[src/rtl/des_pkg.sv]
// DES IP/FP permutation tables and the shared permute helper.
// Bit numbering is DES style: bit 1 is the MSB of a 64-bit word.
package des_pkg;

  typedef enum logic {
    PERM_IP = 1'b0,
    PERM_FP = 1'b1
  } perm_mode_e;

  typedef logic [6:0] perm_tbl_t [1:64];

  localparam perm_tbl_t IP_TABLE = '{
    58, 50, 42, 34, 26, 18, 10, 2,
    60, 52, 44, 36, 28, 20, 12, 4,
    62, 54, 46, 38, 30, 22, 14, 6,
    64, 56, 48, 40, 32, 24, 16, 8,
    57, 49, 41, 33, 25, 17,  9, 1,
    59, 51, 43, 35, 27, 19, 11, 3,
    61, 53, 45, 37, 29, 21, 13, 5,
    63, 55, 47, 39, 31, 23, 15, 7
  };

  localparam perm_tbl_t FP_TABLE = '{
    40, 8, 48, 16, 56, 24, 64, 32,
    39, 7, 47, 15, 55, 23, 63, 31,
    38, 6, 46, 14, 54, 22, 62, 30,
    37, 5, 45, 13, 53, 21, 61, 29,
    36, 4, 44, 12, 52, 20, 60, 28,
    35, 3, 43, 11, 51, 19, 59, 27,
    34, 2, 42, 10, 50, 18, 58, 26,
    33, 1, 41,  9, 49, 17, 57, 25
  };

  // DES bit n lives at vector index 64-n.
  function automatic logic [63:0] des_permute(
    input logic [63:0] data,
    input perm_tbl_t   tbl
  );
    logic [63:0] res;
    res = '0;
    for (int i = 1; i <= 64; i++) begin
      res[6'(64 - i)] = data[6'(7'd64 - tbl[i])];
    end
    return res;
  endfunction

endpackage

[src/rtl/des_perm_stage.sv]
// One pipeline slot {valid, mode, tag, data} with
// elastic ready: accepts when empty or draining.
module des_perm_stage
  import des_pkg::*;
#(
  parameter int TAG_W = 4
) (
  input  logic             clk,
  input  logic             rst_n,
  input  logic             flush,
  input  logic             up_valid,
  input  logic             up_mode,
  input  logic [TAG_W-1:0] up_tag,
  input  logic [63:0]      up_data,
  output logic             up_ready,
  input  logic             dn_ready,
  output logic             valid,
  output logic             mode,
  output logic [TAG_W-1:0] tag,
  output logic [63:0]      data
);

  always_comb begin
    up_ready = ~flush & (~valid | dn_ready);
  end

  always_ff @(posedge clk or negedge rst_n) begin
    if (!rst_n) begin
      valid <= 1'b0;
      mode  <= 1'b0;
      tag   <= '0;
      data  <= '0;
    end else begin
      if (flush) begin
        valid <= 1'b0;
      end else if (up_ready) begin
        valid <= up_valid;
      end
      if (up_ready && up_valid) begin
        mode <= up_mode;
        tag  <= up_tag;
        data <= up_data;
      end
    end
  end

endmodule

[src/rtl/des_perm_pipe.sv]
// Pipelined DES IP/FP permutation with valid/ready,
// sideband tag and synchronous flush.
module des_perm_pipe
  import des_pkg::*;
#(
  parameter int STAGES = 2,
  parameter int TAG_W  = 4
) (
  input  logic             clk,
  input  logic             rst_n,
  input  logic             flush,
  input  logic             in_valid,
  output logic             in_ready,
  input  logic             in_mode,
  input  logic [TAG_W-1:0] in_tag,
  input  logic [63:0]      in_data,
  output logic             out_valid,
  input  logic             out_ready,
  output logic             out_mode,
  output logic [TAG_W-1:0] out_tag,
  output logic [63:0]      out_data,
  output logic             busy
);

  if (STAGES < 1 || STAGES > 4) begin : g_bad_stages
    $error("des_perm_pipe: STAGES must be 1..4");
  end
  if (TAG_W < 1 || TAG_W > 16) begin : g_bad_tag_w
    $error("des_perm_pipe: TAG_W must be 1..16");
  end

  logic             v [0:STAGES];
  logic             r [0:STAGES];
  logic             m [0:STAGES];
  logic [TAG_W-1:0] t [0:STAGES];
  logic [63:0]      d [0:STAGES];
  logic [63:0]      perm_data;

  always_comb begin
    if (in_mode == PERM_FP) begin
      perm_data = des_permute(in_data, FP_TABLE);
    end else begin
      perm_data = des_permute(in_data, IP_TABLE);
    end
  end

  assign v[0]      = in_valid;
  assign m[0]      = in_mode;
  assign t[0]      = in_tag;
  assign d[0]      = perm_data;
  assign r[STAGES] = out_ready;

  for (genvar k = 1; k <= STAGES; k++) begin : g_stage
    des_perm_stage #(
      .TAG_W(TAG_W)
    ) u_stage (
      .clk     (clk),
      .rst_n   (rst_n),
      .flush   (flush),
      .up_valid(v[k-1]),
      .up_mode (m[k-1]),
      .up_tag  (t[k-1]),
      .up_data (d[k-1]),
      .up_ready(r[k-1]),
      .dn_ready(r[k]),
      .valid   (v[k]),
      .mode    (m[k]),
      .tag     (t[k]),
      .data    (d[k])
    );
  end

  assign in_ready  = r[0];
  assign out_valid = v[STAGES];
  assign out_mode  = m[STAGES];
  assign out_tag   = t[STAGES];
  assign out_data  = d[STAGES];

  always_comb begin
    busy = 1'b0;
    for (int k = 1; k <= STAGES; k++) begin
      busy = busy | v[k];
    end
  end

endmodule

[config.mk]
export PLATFORM = asap7
export DESIGN_NAME = des_perm_pipe
export DESIGN_NICKNAME = d
export VERILOG_FILES = /design/src/rtl/des_pkg.sv /design/src/rtl/des_perm_stage.sv /design/src/rtl/des_perm_pipe.sv
export SDC_FILE = /design/constraint.sdc
export NUM_CORES = 1
export LEC_CHECK = 0
export ABC_AREA = 0
export BUFFER_PORTS_ARGS = -buffer_cell BUFx2_ASAP7_75t_R
export CAP_MARGIN = 20
export CORE_MARGIN = 1
export CORE_UTILIZATION = 58
export CORNER = BC
export CTS_BUF_LIST = BUFx8_ASAP7_75t_R
export DETAILED_ROUTE_END_ITERATION = 8
export PLACE_DENSITY = 0.84
export SLEW_MARGIN = 20
export SYNTH_ARGS = -nofsm -noshare
export SYNTH_HDL_FRONTEND = slang
export SYNTH_HIERARCHICAL = 1
export SYNTH_MINIMUM_KEEP_SIZE = 0
export SYNTH_SLANG_ARGS = --single-unit
[constraint.sdc]
# times in ps, capacitances in fF
create_clock -name clk -period 240 [get_ports clk]
set_input_delay 0 -clock clk [delete_from_list [all_inputs] [get_ports clk]]
set_output_delay 0 -clock clk [all_outputs]
set_load 2 [all_outputs]
==> summary.txt, run 1 <==
========================================================================================================
Result of the run                                                                              completed
Clock root buffer                                                                                  BUFx8
Overall fraction of global-route tracks in use                                                    0.1138
Syn. warnings                                                                                         34
Die extent in x                                                                                 14.99 µm
Startpoint type of the worst setup path                                                         register
Final net count                                                                                     1105
Sequential share of power                                                                          0.418
Final RePlAce weighted congestion                                                                 0.5477
Worst skew pair latency                                                                            47 ps
Share of Yosys cell area claimed by the top area cell type                                        0.5425
Post-CTS clock slew at the launch and capture registers of the worst setup and hold paths          11 ps
Power density of the placed cells                                                           19330 mW/mm²
Fin. Hold Viols                                                                                        0
Fmax achieved                                                                                   4645 MHz
Storage cell area                                                                              53.07 µm²
Actual transition at the worst max-transition pin                                               155.5 ps
Sequential share of the synthesized area                                                          0.5425
Fraction of power spent switching nets                                                            0.3073
Routed wire length per instance                                                                 1.821 µm
Share of post-route cells with drive strength above 1                                             0.2832
Final cell count without fillers                                                                    1132
Setup slack after placement                                                                     49.04 ps
1st-pass router iterations                                                                             4
Library cell with the highest instance count after synthesis                                      AO21x1
Number of filler instances in the final layout                                                       830
Count of port buffers added during placement                                                         129
Post-DR vias/cell                                                                                  6.702
Synth-to-Final Area Change                                                                        25.19%
DP Cell Count                                                                                       1046
Number of design-rule violations left by the first detailed-router iteration                         225
Number of buffers created by CTS                                                                      17
Final critical path time including I/O delays and setup                                         215.3 ps
Clock share of power                                                                               0.287
Synthesis-stage register bit count                                                                   140
Cell count after synthesis                                                                           699
Setup TNS                                                                                           0 ps
Number of routed nets with antenna violations                                                          0
Antenna diode count                                                                                    0
Number of cells upsized or downsized after cts                                                         0
Area after DPL                                                                                 114.3 µm²
Dominant cells by area after synthesis                                                      DFFASRHQNx1 54%, AND4x1 14%, AO21x1 13%, INVx1 6.5%, BUFx2 4.0%
Buffer levels on the longest clock path                                                                2
Global-route wire length before repair                                                           3307 µm
Post-synthesis cell type count                                                                        14
P_int                                                                                           1.640 mW
HPWL after detailed placement                                                                    1337 µm
TritonCTS clock tree                                                                                done
Setup violations, final                                                                                0
Crit path DAT                                                                                     215 ps
DRC violation count after routing                                                                      0
Summed instance area of the synthesized netlist                                                97.83 µm²
Worst path setup slack after routing                                                            24.70 ps
Max-slew headroom at the worst pin                                                                0.5140
Unrepaired setup endpoints after global routing                                                    false
Utilization after layout                                                                          0.7447
Avg Synthesized Cell Area                                                                     0.1400 µm²
Multi-input combinational cell area                                                            32.95 µm²
Final worst clock skew                                                                          2.710 ps
Via count of the first global-routing pass                                                          6920
Non-Filler Cell Area, Final                                                                    122.5 µm²
Cell accounting for the most synthesized area                                                DFFASRHQNx1
Worst EP required                                                                                 240 ps
Maximum fanout count along the critical path                                                          21
Leakage Power                                                                                   54.24 nW
Min-delay worst type                                                                              in2reg
Kind of end point of the critical path                                                       output port
Via count                                                                                           7587
Initial standard-cell utilization of the core                                                     0.5949
Dominant register cell in the synthesized netlist                                            DFFASRHQNx1
Total wire length after detailed routing                                                         2061 µm
Floorplan Core Area                                                                            164.5 µm²
Total die area                                                                                 224.6 µm²
Largest net degree at the start of global routing                                                     53
# rows                                                                                                47
Vertical extent of the die                                                                      14.99 µm
Number of clock sinks seen by CTS                                                                    140
CTS HTree Levels                                                                                       4
Combinational cell fraction of total power                                                         0.295
Pins over their slew limit                                                                             0
Ys async rst share                                                                                 1.000
P_sw                                                                                           0.7276 mW
Commonest cells in the netlist                                                              148 x AO21x1, 145 x INVx1, 140 x DFFASRHQNx1
Worst supply voltage drop on vdd                                                              0.005884 V
Final worst-path cycle share                                                                      0.8971
I/O pin count                                                                                        146
Type of the setup path with the least slack                                                      reg2out
Total of max-cap violations                                                                            0
Leftover overflow at the end of global routing                                                         0
========================================================================================================
[final timing paths]
check                                                              from                                 endpoint  slack, ps  depth (start not counted)
worst max register to register     g_stage[2].u_stage/valid$_DFFE_PN0P_  g_stage[1].u_stage/data[21]$_DFFE_PN0P_         41                          7
worst min register to register  g_stage[2].u_stage/data[40]$_DFFE_PN0P_  g_stage[2].u_stage/data[40]$_DFFE_PN0P_         48                          2
worst max-delay path               g_stage[2].u_stage/valid$_DFFE_PN0P_                                 in_ready         25                          6
worst min-delay path                                        in_data[28]  g_stage[1].u_stage/data[31]$_DFFE_PN0P_          2                          5
max in group asynchronous                                         rst_n  g_stage[1].u_stage/data[47]$_DFFE_PN0P_        172                          5
min in group asynchronous                                         rst_n  g_stage[2].u_stage/data[11]$_DFFE_PN0P_          3                          5
[final cells by class]
type	count	area share
inverters	145	0.05214
tie cells	172	0.06143
well taps	94	0.02238
repair buffers	210	0.1305
multi-input cells	345	0.2690
clock buffers	20	0.02857
flip-flops and latches	140	0.4333
clock inverters	6	0.002619
[routing by layer]
layer,vias to the layer above,track usage,wire (µm)
M2,3990,0.2492,667
M3,661,0.2321,1029
M1,2826,-,-
M7,-,0,0
M5,0,0.04490,104
M6,0,0,0
M4,110,0.03337,259
[per-stage QoR]
step	total power [mW]	hold WS [ps]
final	2.368	1.891
after global routing	2.437	0.5443
after CTS	2.369	0.6332
after detailed placement	1.678	13.52
after global placement	1.668	13.33
after floorplan	1.482	-16.90
[power by group through the flow]
stage / combinational (mW) / clock (mW) / sequential, mW
3_3_place_gp: 0.666 / 0 / 1.00
3_5_place_dp: 0.672 / 0 / 1.01
5_1_grt: 0.733 / 0.707 / 0.997
2_1_floorplan: 0.482 / 0 / 1.00
6_report: 0.698 / 0.680 / 0.990
4_1_cts: 0.697 / 0.680 / 0.991
[layout by cell type, fill, tap and decap left out, types with 20 or more instances in the layout]
cell type,count
AND2x2,32
AND4x1,138
AO21x1,148
AO21x2,20
BUFx2,188
BUFx8,20
DFFASRHQNx1,140
INVx1,144
TIEHIx1,140
TIELOx1,32
[sequential cells by signal (all words and copies together) (netlist names)]
signal / cells
g_stage.u_stage/data: 128
g_stage.u_stage/tag: 8
g_stage.u_stage/valid: 2
g_stage.u_stage/mode: 2
[logic make-up after synthesis]
family | count (synthesis) | share of synthesized area
and+or+nand+nor | 175 | 0.1812
buffers and inverters | 211 | 0.1194
other | 3 | 0.001341
AOI/OAI and AO/OA | 170 | 0.1556
DFF | 140 | 0.5425
[what timing repair did]
item,in CTS,in global routing
hold endpoints to repair,82,0
endpoints found under the setup margin,0,0
setup buffers,0,0
hold buffers,60,0
[critical path, stage by stage (launching register included)]
cell         delay, ps
DFFASRHQNx1         42
OR2x2               21
AND2x2              15
OR2x2               22
BUFx3               28
AND2x2              22
BUFx2               15
Power figures use the tool's default switching activity.
==> run 2, diff against run 1 <==
Settings changed: CORE_UTILIZATION 58 to 57, CTS_BUF_LIST BUFx8_ASAP7_75t_R to not set, PLACE_DENSITY 0.84 to 0.83.
==> summary.txt, run 2 (same netlist as run 1, synthesis figures left out) <==
========================================================================================================
TritonCTS clock tree                                                                                done
Final net count                                                                                     1210
Worst EP required                                                                                 240 ps
Power density of the placed cells                                                           19750 mW/mm²
Pins over their slew limit                                                                             0
Crit Reg-Reg Startpoint                                                                     g_stage[2].u_stage/valid$_DFFE_PN0P_
Buffer levels on the longest clock path                                                                2
Non-Filler Cell Area, Final                                                                    131.4 µm²
Final critical path time including I/O delays and setup                                         229.4 ps
HPWL after detailed placement                                                                    1331 µm
Max-slew headroom at the worst pin                                                                0.4493
Min-delay worst type                                                                              in2reg
Count of port buffers added during placement                                                         129
Maximum fanout count along the critical path                                                          71
Reg2Reg Setup Slack                                                                                16 ps
Launching instance or port of the critical path                                             g_stage[2].u_stage/valid$_DFFE_PN0P_
Total die area                                                                                 228.0 µm²
CTS HTree Levels                                                                                       4
Via count                                                                                           8216
Number of buffers created by CTS                                                                      17
Number of post-CTS setup repair buffers                                                                0
Largest net degree at the start of global routing                                                     72
Routed wire length per instance                                                                 1.883 µm
Worst r2r dst                                                                               g_stage[1].u_stage/data[11]$_DFFE_PN0P_
Leakage Power                                                                                   60.59 nW
Total wire length after detailed routing                                                         2341 µm
Area after DPL                                                                                 114.3 µm²
Largest registers                                                                           g_stage.u_stage/data x128, g_stage.u_stage/tag x8
1st-pass router iterations                                                                             4
Die extent in x                                                                                 15.10 µm
Number of cells traversed by the worst register-to-register path                                       8
Final worst-path cycle share                                                                      0.9557
Via count of the first global-routing pass                                                          7595
Initial standard-cell utilization of the core                                                     0.5777
Clock root buffer                                                                                  BUFx4
DP Cell Count                                                                                       1045
Number of routed nets with antenna violations                                                          0
Share of post-route cells with drive strength above 1                                             0.3531
Overall fraction of global-route tracks in use                                                    0.1278
Type of the setup path with the least slack                                                      reg2out
Crit path DAT                                                                                     229 ps
Final RePlAce weighted congestion                                                                 0.5515
Fmax achieved                                                                                   4360 MHz
Cell-by-cell listing of the critical path                                                   OR2x2, AND2x2, OR2x2, BUFx12f, AND2x2, BUFx2
Startpoint type of the worst setup path                                                         register
Utilization after layout                                                                          0.7759
Max reg flops                                                                                        128
Slowest cell on the critical path                                                            DFFASRHQNx1
Number of filler instances in the final layout                                                       758
Worst skew pair latency                                                                            62 ps
Final worst clock skew                                                                          4.378 ps
Setup TNS                                                                                           0 ps
Post-DR vias/cell                                                                                  6.610
Setup violations, final                                                                                0
Commonest non-fill, non-tap cell in the layout                                                     BUFx2
Largest register by flop count                                                              g_stage.u_stage/data
Worst supply voltage drop on vdd                                                              0.007028 V
Fin. Hold Viols                                                                                        0
Number of design-rule violations left by the first detailed-router iteration                         258
I/O pin count                                                                                        146
Total of max-cap violations                                                                            0
Kind of end point of the critical path                                                       output port
Worst hold path depth                                                                                  5
Result of the run                                                                              completed
Critical Path Max Stage Delay                                                                      42 ps
Critical Path Sink                                                                              in_ready
Final cell count without fillers                                                                    1243
Synth-to-Final Area Change                                                                        34.32%
Floorplan Core Area                                                                            169.4 µm²
Actual transition at the worst max-transition pin                                               176.2 ps
Global-route wire length before repair                                                           3732 µm
Antenna diode count                                                                                    0
# rows                                                                                                48
Vertical extent of the die                                                                      15.10 µm
Post-CTS clock slew at the launch and capture registers of the worst setup and hold paths          11 ps
Commonest non-fill, non-tap cells in the layout                                             299 x BUFx2, 148 x AO21x1, 142 x INVx1
Number of clock sinks seen by CTS                                                                    140
Leftover overflow at the end of global routing                                                         0
DRC violation count after routing                                                                      0
========================================================================================================
## run 2: metrics by stage
stage	total power, mW	hold WS (ps)	worst slack, ps
2_1_floorplan	1.482	-16.90	18.21
3_3_place_gp	1.670	13.40	42.72
3_5_place_dp	1.680	13.58	39.42
4_1_cts	2.581	0.4632	0.4428
5_1_grt	2.667	2.787	-9.457
6_report	2.596	3.050	10.63
## run 2: area by class of cell
| type | count | area [µm²] | area share |
|---|---|---|---|
| multi-input cells | 345 | 32.95 | 0.2507 |
| inverters | 145 | 6.386 | 0.04860 |
| tie cells | 172 | 7.523 | 0.05725 |
| clock inverters | 6 | 0.4520 | 0.003439 |
| clock buffers | 24 | 4.287 | 0.03262 |
| well taps | 96 | 2.799 | 0.02130 |
| flip-flops and latches | 140 | 53.07 | 0.4039 |
| repair buffers | 315 | 23.94 | 0.1822 |
## run 2: critical path: cells and delay by family (launching register included)
kind                   cells  cell delay (ps)
and+or+nand+nor            4               80
DFF                        1               42
buffers and inverters      2               37
## run 2: power by group
part | switching (mW) | internal (mW) | leakage (nW)
sequential | 0.0529 | 0.939 | 15.7
combinational | 0.401 | 0.366 | 40.6
clock | 0.340 | 0.496 | 4.26
total | 0.794 | 1.80 | 60.6
## run 2: how the worst min path moves through the flow
stage	start	to	slack, ps
2_1_floorplan	rst_n	g_stage[1].u_stage/data[0]$_DFFE_PN0P_	-17
3_3_place_gp	flush	g_stage[2].u_stage/valid$_DFFE_PN0P_	13
3_5_place_dp	flush	g_stage[2].u_stage/valid$_DFFE_PN0P_	14
4_1_cts	in_data[12]	g_stage[1].u_stage/data[27]$_DFFE_PN0P_	0.5
5_1_grt	rst_n	g_stage[2].u_stage/data[62]$_DFFE_PN0P_	3
6_report	out_ready	g_stage[2].u_stage/valid$_DFFE_PN0P_	3
## run 2: per-layer routing
metal | vias to the layer above | GRT usage | wire length [µm]
M7 | - | 0 | 0
M6 | 0 | 0 | 0
M5 | 0 | 0.06384 | 158
M4 | 142 | 0.03846 | 303
M3 | 744 | 0.2605 | 1184
M2 | 4290 | 0.2668 | 694
M1 | 3040 | - | -
## run 2: repair_timing
item,in CTS,in global routing
hold buffers,167,1
endpoints found under the setup margin,0,1
resized for setup,0,3
endpoints found under the hold margin,85,1
==> run 3, diff against run 2 <==
Settings changed: SETUP_SLACK_MARGIN set to 15.0.
==> summary.txt, run 3 (same netlist as run 1, synthesis figures left out) <==
========================================================================================================
Power density of the placed cells                                                           19710 mW/mm²
Overall fraction of global-route tracks in use                                                    0.1285
Share of post-route cells with drive strength above 1                                             0.3537
Final RePlAce weighted congestion                                                                 0.5515
Die extent in x                                                                                 15.10 µm
DP Cell Count                                                                                       1045
Type of the setup path with the least slack                                                      reg2reg
Via count of the first global-routing pass                                                          7635
Maximum fanout count along the critical path                                                          30
P_sw                                                                                           0.7930 mW
Min-delay worst type                                                                            in2async
Startpoint type of the worst setup path                                                         register
TritonCTS clock tree                                                                                done
Number of routed nets with antenna violations                                                          0
Fraction of power spent switching nets                                                            0.3054
Actual transition at the worst max-transition pin                                               175.2 ps
Final net count                                                                                     1211
Routed wire length per instance                                                                 1.893 µm
Final worst clock skew                                                                          4.787 ps
Number of clock sinks seen by CTS                                                                    140
# rows                                                                                                48
Antenna diode count                                                                                    0
1st-pass router iterations                                                                             4
Crit path DAT                                                                                     266 ps
Final cell count without fillers                                                                    1244
Count of port buffers added during placement                                                         129
Number of filler instances in the final layout                                                       758
Fin. Hold Viols                                                                                        0
Largest net degree at the start of global routing                                                     72
Largest registers                                                                           g_stage.u_stage/data x128, g_stage.u_stage/tag x8
Setup violations, final                                                                                0
Number of post-CTS setup repair buffers                                                                0
Total die area                                                                                 228.0 µm²
Synth-to-Final Area Change                                                                        34.65%
Worst EP required                                                                                 286 ps
Kind of end point of the critical path                                                          register
Global-route wire length before repair                                                           3745 µm
Fmax achieved                                                                                   4550 MHz
Final critical path time including I/O delays and setup                                         219.8 ps
Clock share of power                                                                               0.322
Floorplan Core Area                                                                            169.4 µm²
Worst path setup slack after routing                                                            20.20 ps
DRC violation count after routing                                                                      0
P_int                                                                                           1.804 mW
Pins over their slew limit                                                                             0
Commonest non-fill, non-tap cell in the layout                                                     BUFx2
Setup slack after placement                                                                     39.42 ps
HPWL after detailed placement                                                                    1331 µm
I/O pin count                                                                                        146
Vertical extent of the die                                                                      15.10 µm
Leftover overflow at the end of global routing                                                         0
Post-DR vias/cell                                                                                  6.617
Result of the run                                                                              completed
Wire length the detailed router placed on M2                                                      685 µm
M4 wire length                                                                                    322 µm
Commonest non-fill, non-tap cells in the layout                                             299 x BUFx2, 148 x AO21x1, 142 x INVx1
Worst skew pair latency                                                                            63 ps
Storage cell area                                                                              53.07 µm²
Leakage Power                                                                                   61.18 nW
Number of design-rule violations left by the first detailed-router iteration                         269
Multi-input combinational cell area                                                            33.04 µm²
Routed length on M3                                                                              1187 µm
Worst supply voltage drop on vdd                                                              0.006994 V
Final worst-path cycle share                                                                      0.9158
Total of max-cap violations                                                                            0
Largest register by flop count                                                              g_stage.u_stage/data
Unrepaired setup endpoints after global routing                                                     true
Number of buffers created by CTS                                                                      17
Overall power consumption                                                                       2.597 mW
Via count                                                                                           8232
Post-CTS clock slew at the launch and capture registers of the worst setup and hold paths          11 ps
Setup TNS                                                                                           0 ps
Clock root buffer                                                                                  BUFx4
Sequential share of power                                                                          0.382
Max reg flops                                                                                        128
CTS HTree Levels                                                                                       4
Max-slew headroom at the worst pin                                                                0.4525
Total wire length after detailed routing                                                         2355 µm
Combinational cell fraction of total power                                                         0.296
Buffer levels on the longest clock path                                                                2
Initial standard-cell utilization of the core                                                     0.5777
========================================================================================================
-- run 3: cell count changes in the layout (fill, tap and decap cells not counted) --
| cell | previous run | this run |
|---|---|---|
| BUFx12f | 1 | 0 |
| OR2x2 | 3 | 2 |
| OR2x6 | 0 | 1 |
| BUFx8 | 4 | 5 |
| BUFx16f | 0 | 1 |
-- run 3: final timing paths --
| check | start | endpoint | slack (ps) | cells after the start |
|---|---|---|---|---|
| setup reg to reg | g_stage[2].u_stage/valid$_DFFE_PN0P_ | g_stage[1].u_stage/data[21]$_DFFE_PN0P_ | 20 | 7 |
| max in group asynchronous | rst_n | g_stage[1].u_stage/tag[0]$_DFFE_PN0P_ | 187 | 5 |
| min in group clk | out_ready | g_stage[2].u_stage/valid$_DFFE_PN0P_ | 3 | 5 |
| setup / recovery | g_stage[2].u_stage/valid$_DFFE_PN0P_ | g_stage[1].u_stage/data[21]$_DFFE_PN0P_ | 20 | 7 |
| hold / removal | rst_n | g_stage[2].u_stage/data[63]$_DFFE_PN0P_ | 3 | 6 |
| hold reg to reg | g_stage[2].u_stage/data[39]$_DFFE_PN0P_ | g_stage[2].u_stage/data[39]$_DFFE_PN0P_ | 48 | 2 |
-- run 3: power by group through the flow --
| stage | clock network (mW) | logic [mW] | registers (mW) |
|---|---|---|---|
| 2_1_floorplan | 0 | 0.482 | 1.00 |
| 3_3_place_gp | 0 | 0.667 | 1.00 |
| 3_5_place_dp | 0 | 0.674 | 1.01 |
| 4_1_cts | 0.833 | 0.758 | 0.992 |
| 5_1_grt | 0.865 | 0.805 | 0.999 |
| 6_report | 0.835 | 0.769 | 0.993 |
-- run 3: critical path, cell delays in order (launching register included) --
cell and delay [ps]:
DFFASRHQNx1 43, OR2x2 21, AND2x2 15, OR2x6 21, NAND3x2 33, BUFx6f 29, AO21x1 19, BUFx2 14
-- run 3: layer usage --
metal  vias up  global-route usage  share of wire
M1        3042                   -              -
M2        4239              0.2657           0.29
M3         793              0.2634           0.50
M4         158             0.03846           0.14
M5           0             0.06510          0.068
M6           0                   0              0
M7           -                   0              0
-- run 3: cell type report --
class | count | share of cell area
Sequential cell | 140 | 0.4029
Multi-Input combinational cell | 345 | 0.2508
Timing Repair Buffer | 316 | 0.1835
Tie cell | 172 | 0.05711
Inverter | 145 | 0.04848
Clock buffer | 24 | 0.03254
Tap cell | 96 | 0.02125
Clock inverter | 6 | 0.003431
-- run 3: stage by stage --
| stage | instance area, µm² | hold slack, ps | util |
|---|---|---|---|
| after floorplan | 105.2 | -16.90 | - |
| after global placement | 114.3 | 13.40 | 0.6749 |
| after detailed placement | 114.3 | 13.58 | 0.6749 |
| after CTS | 131.6 | 0.4632 | 0.7769 |
| after global routing | 131.7 | 2.787 | 0.7778 |
| final | 131.7 | 3.270 | 0.7778 |
-- run 3: repair_timing --
item	in CTS	in global routing
pin swaps	0	1
hold buffers	167	1
gates resized for setup	4	1
endpoints found under the setup margin	1	9
gates cloned	1	0
endpoints found under the hold margin	85	1
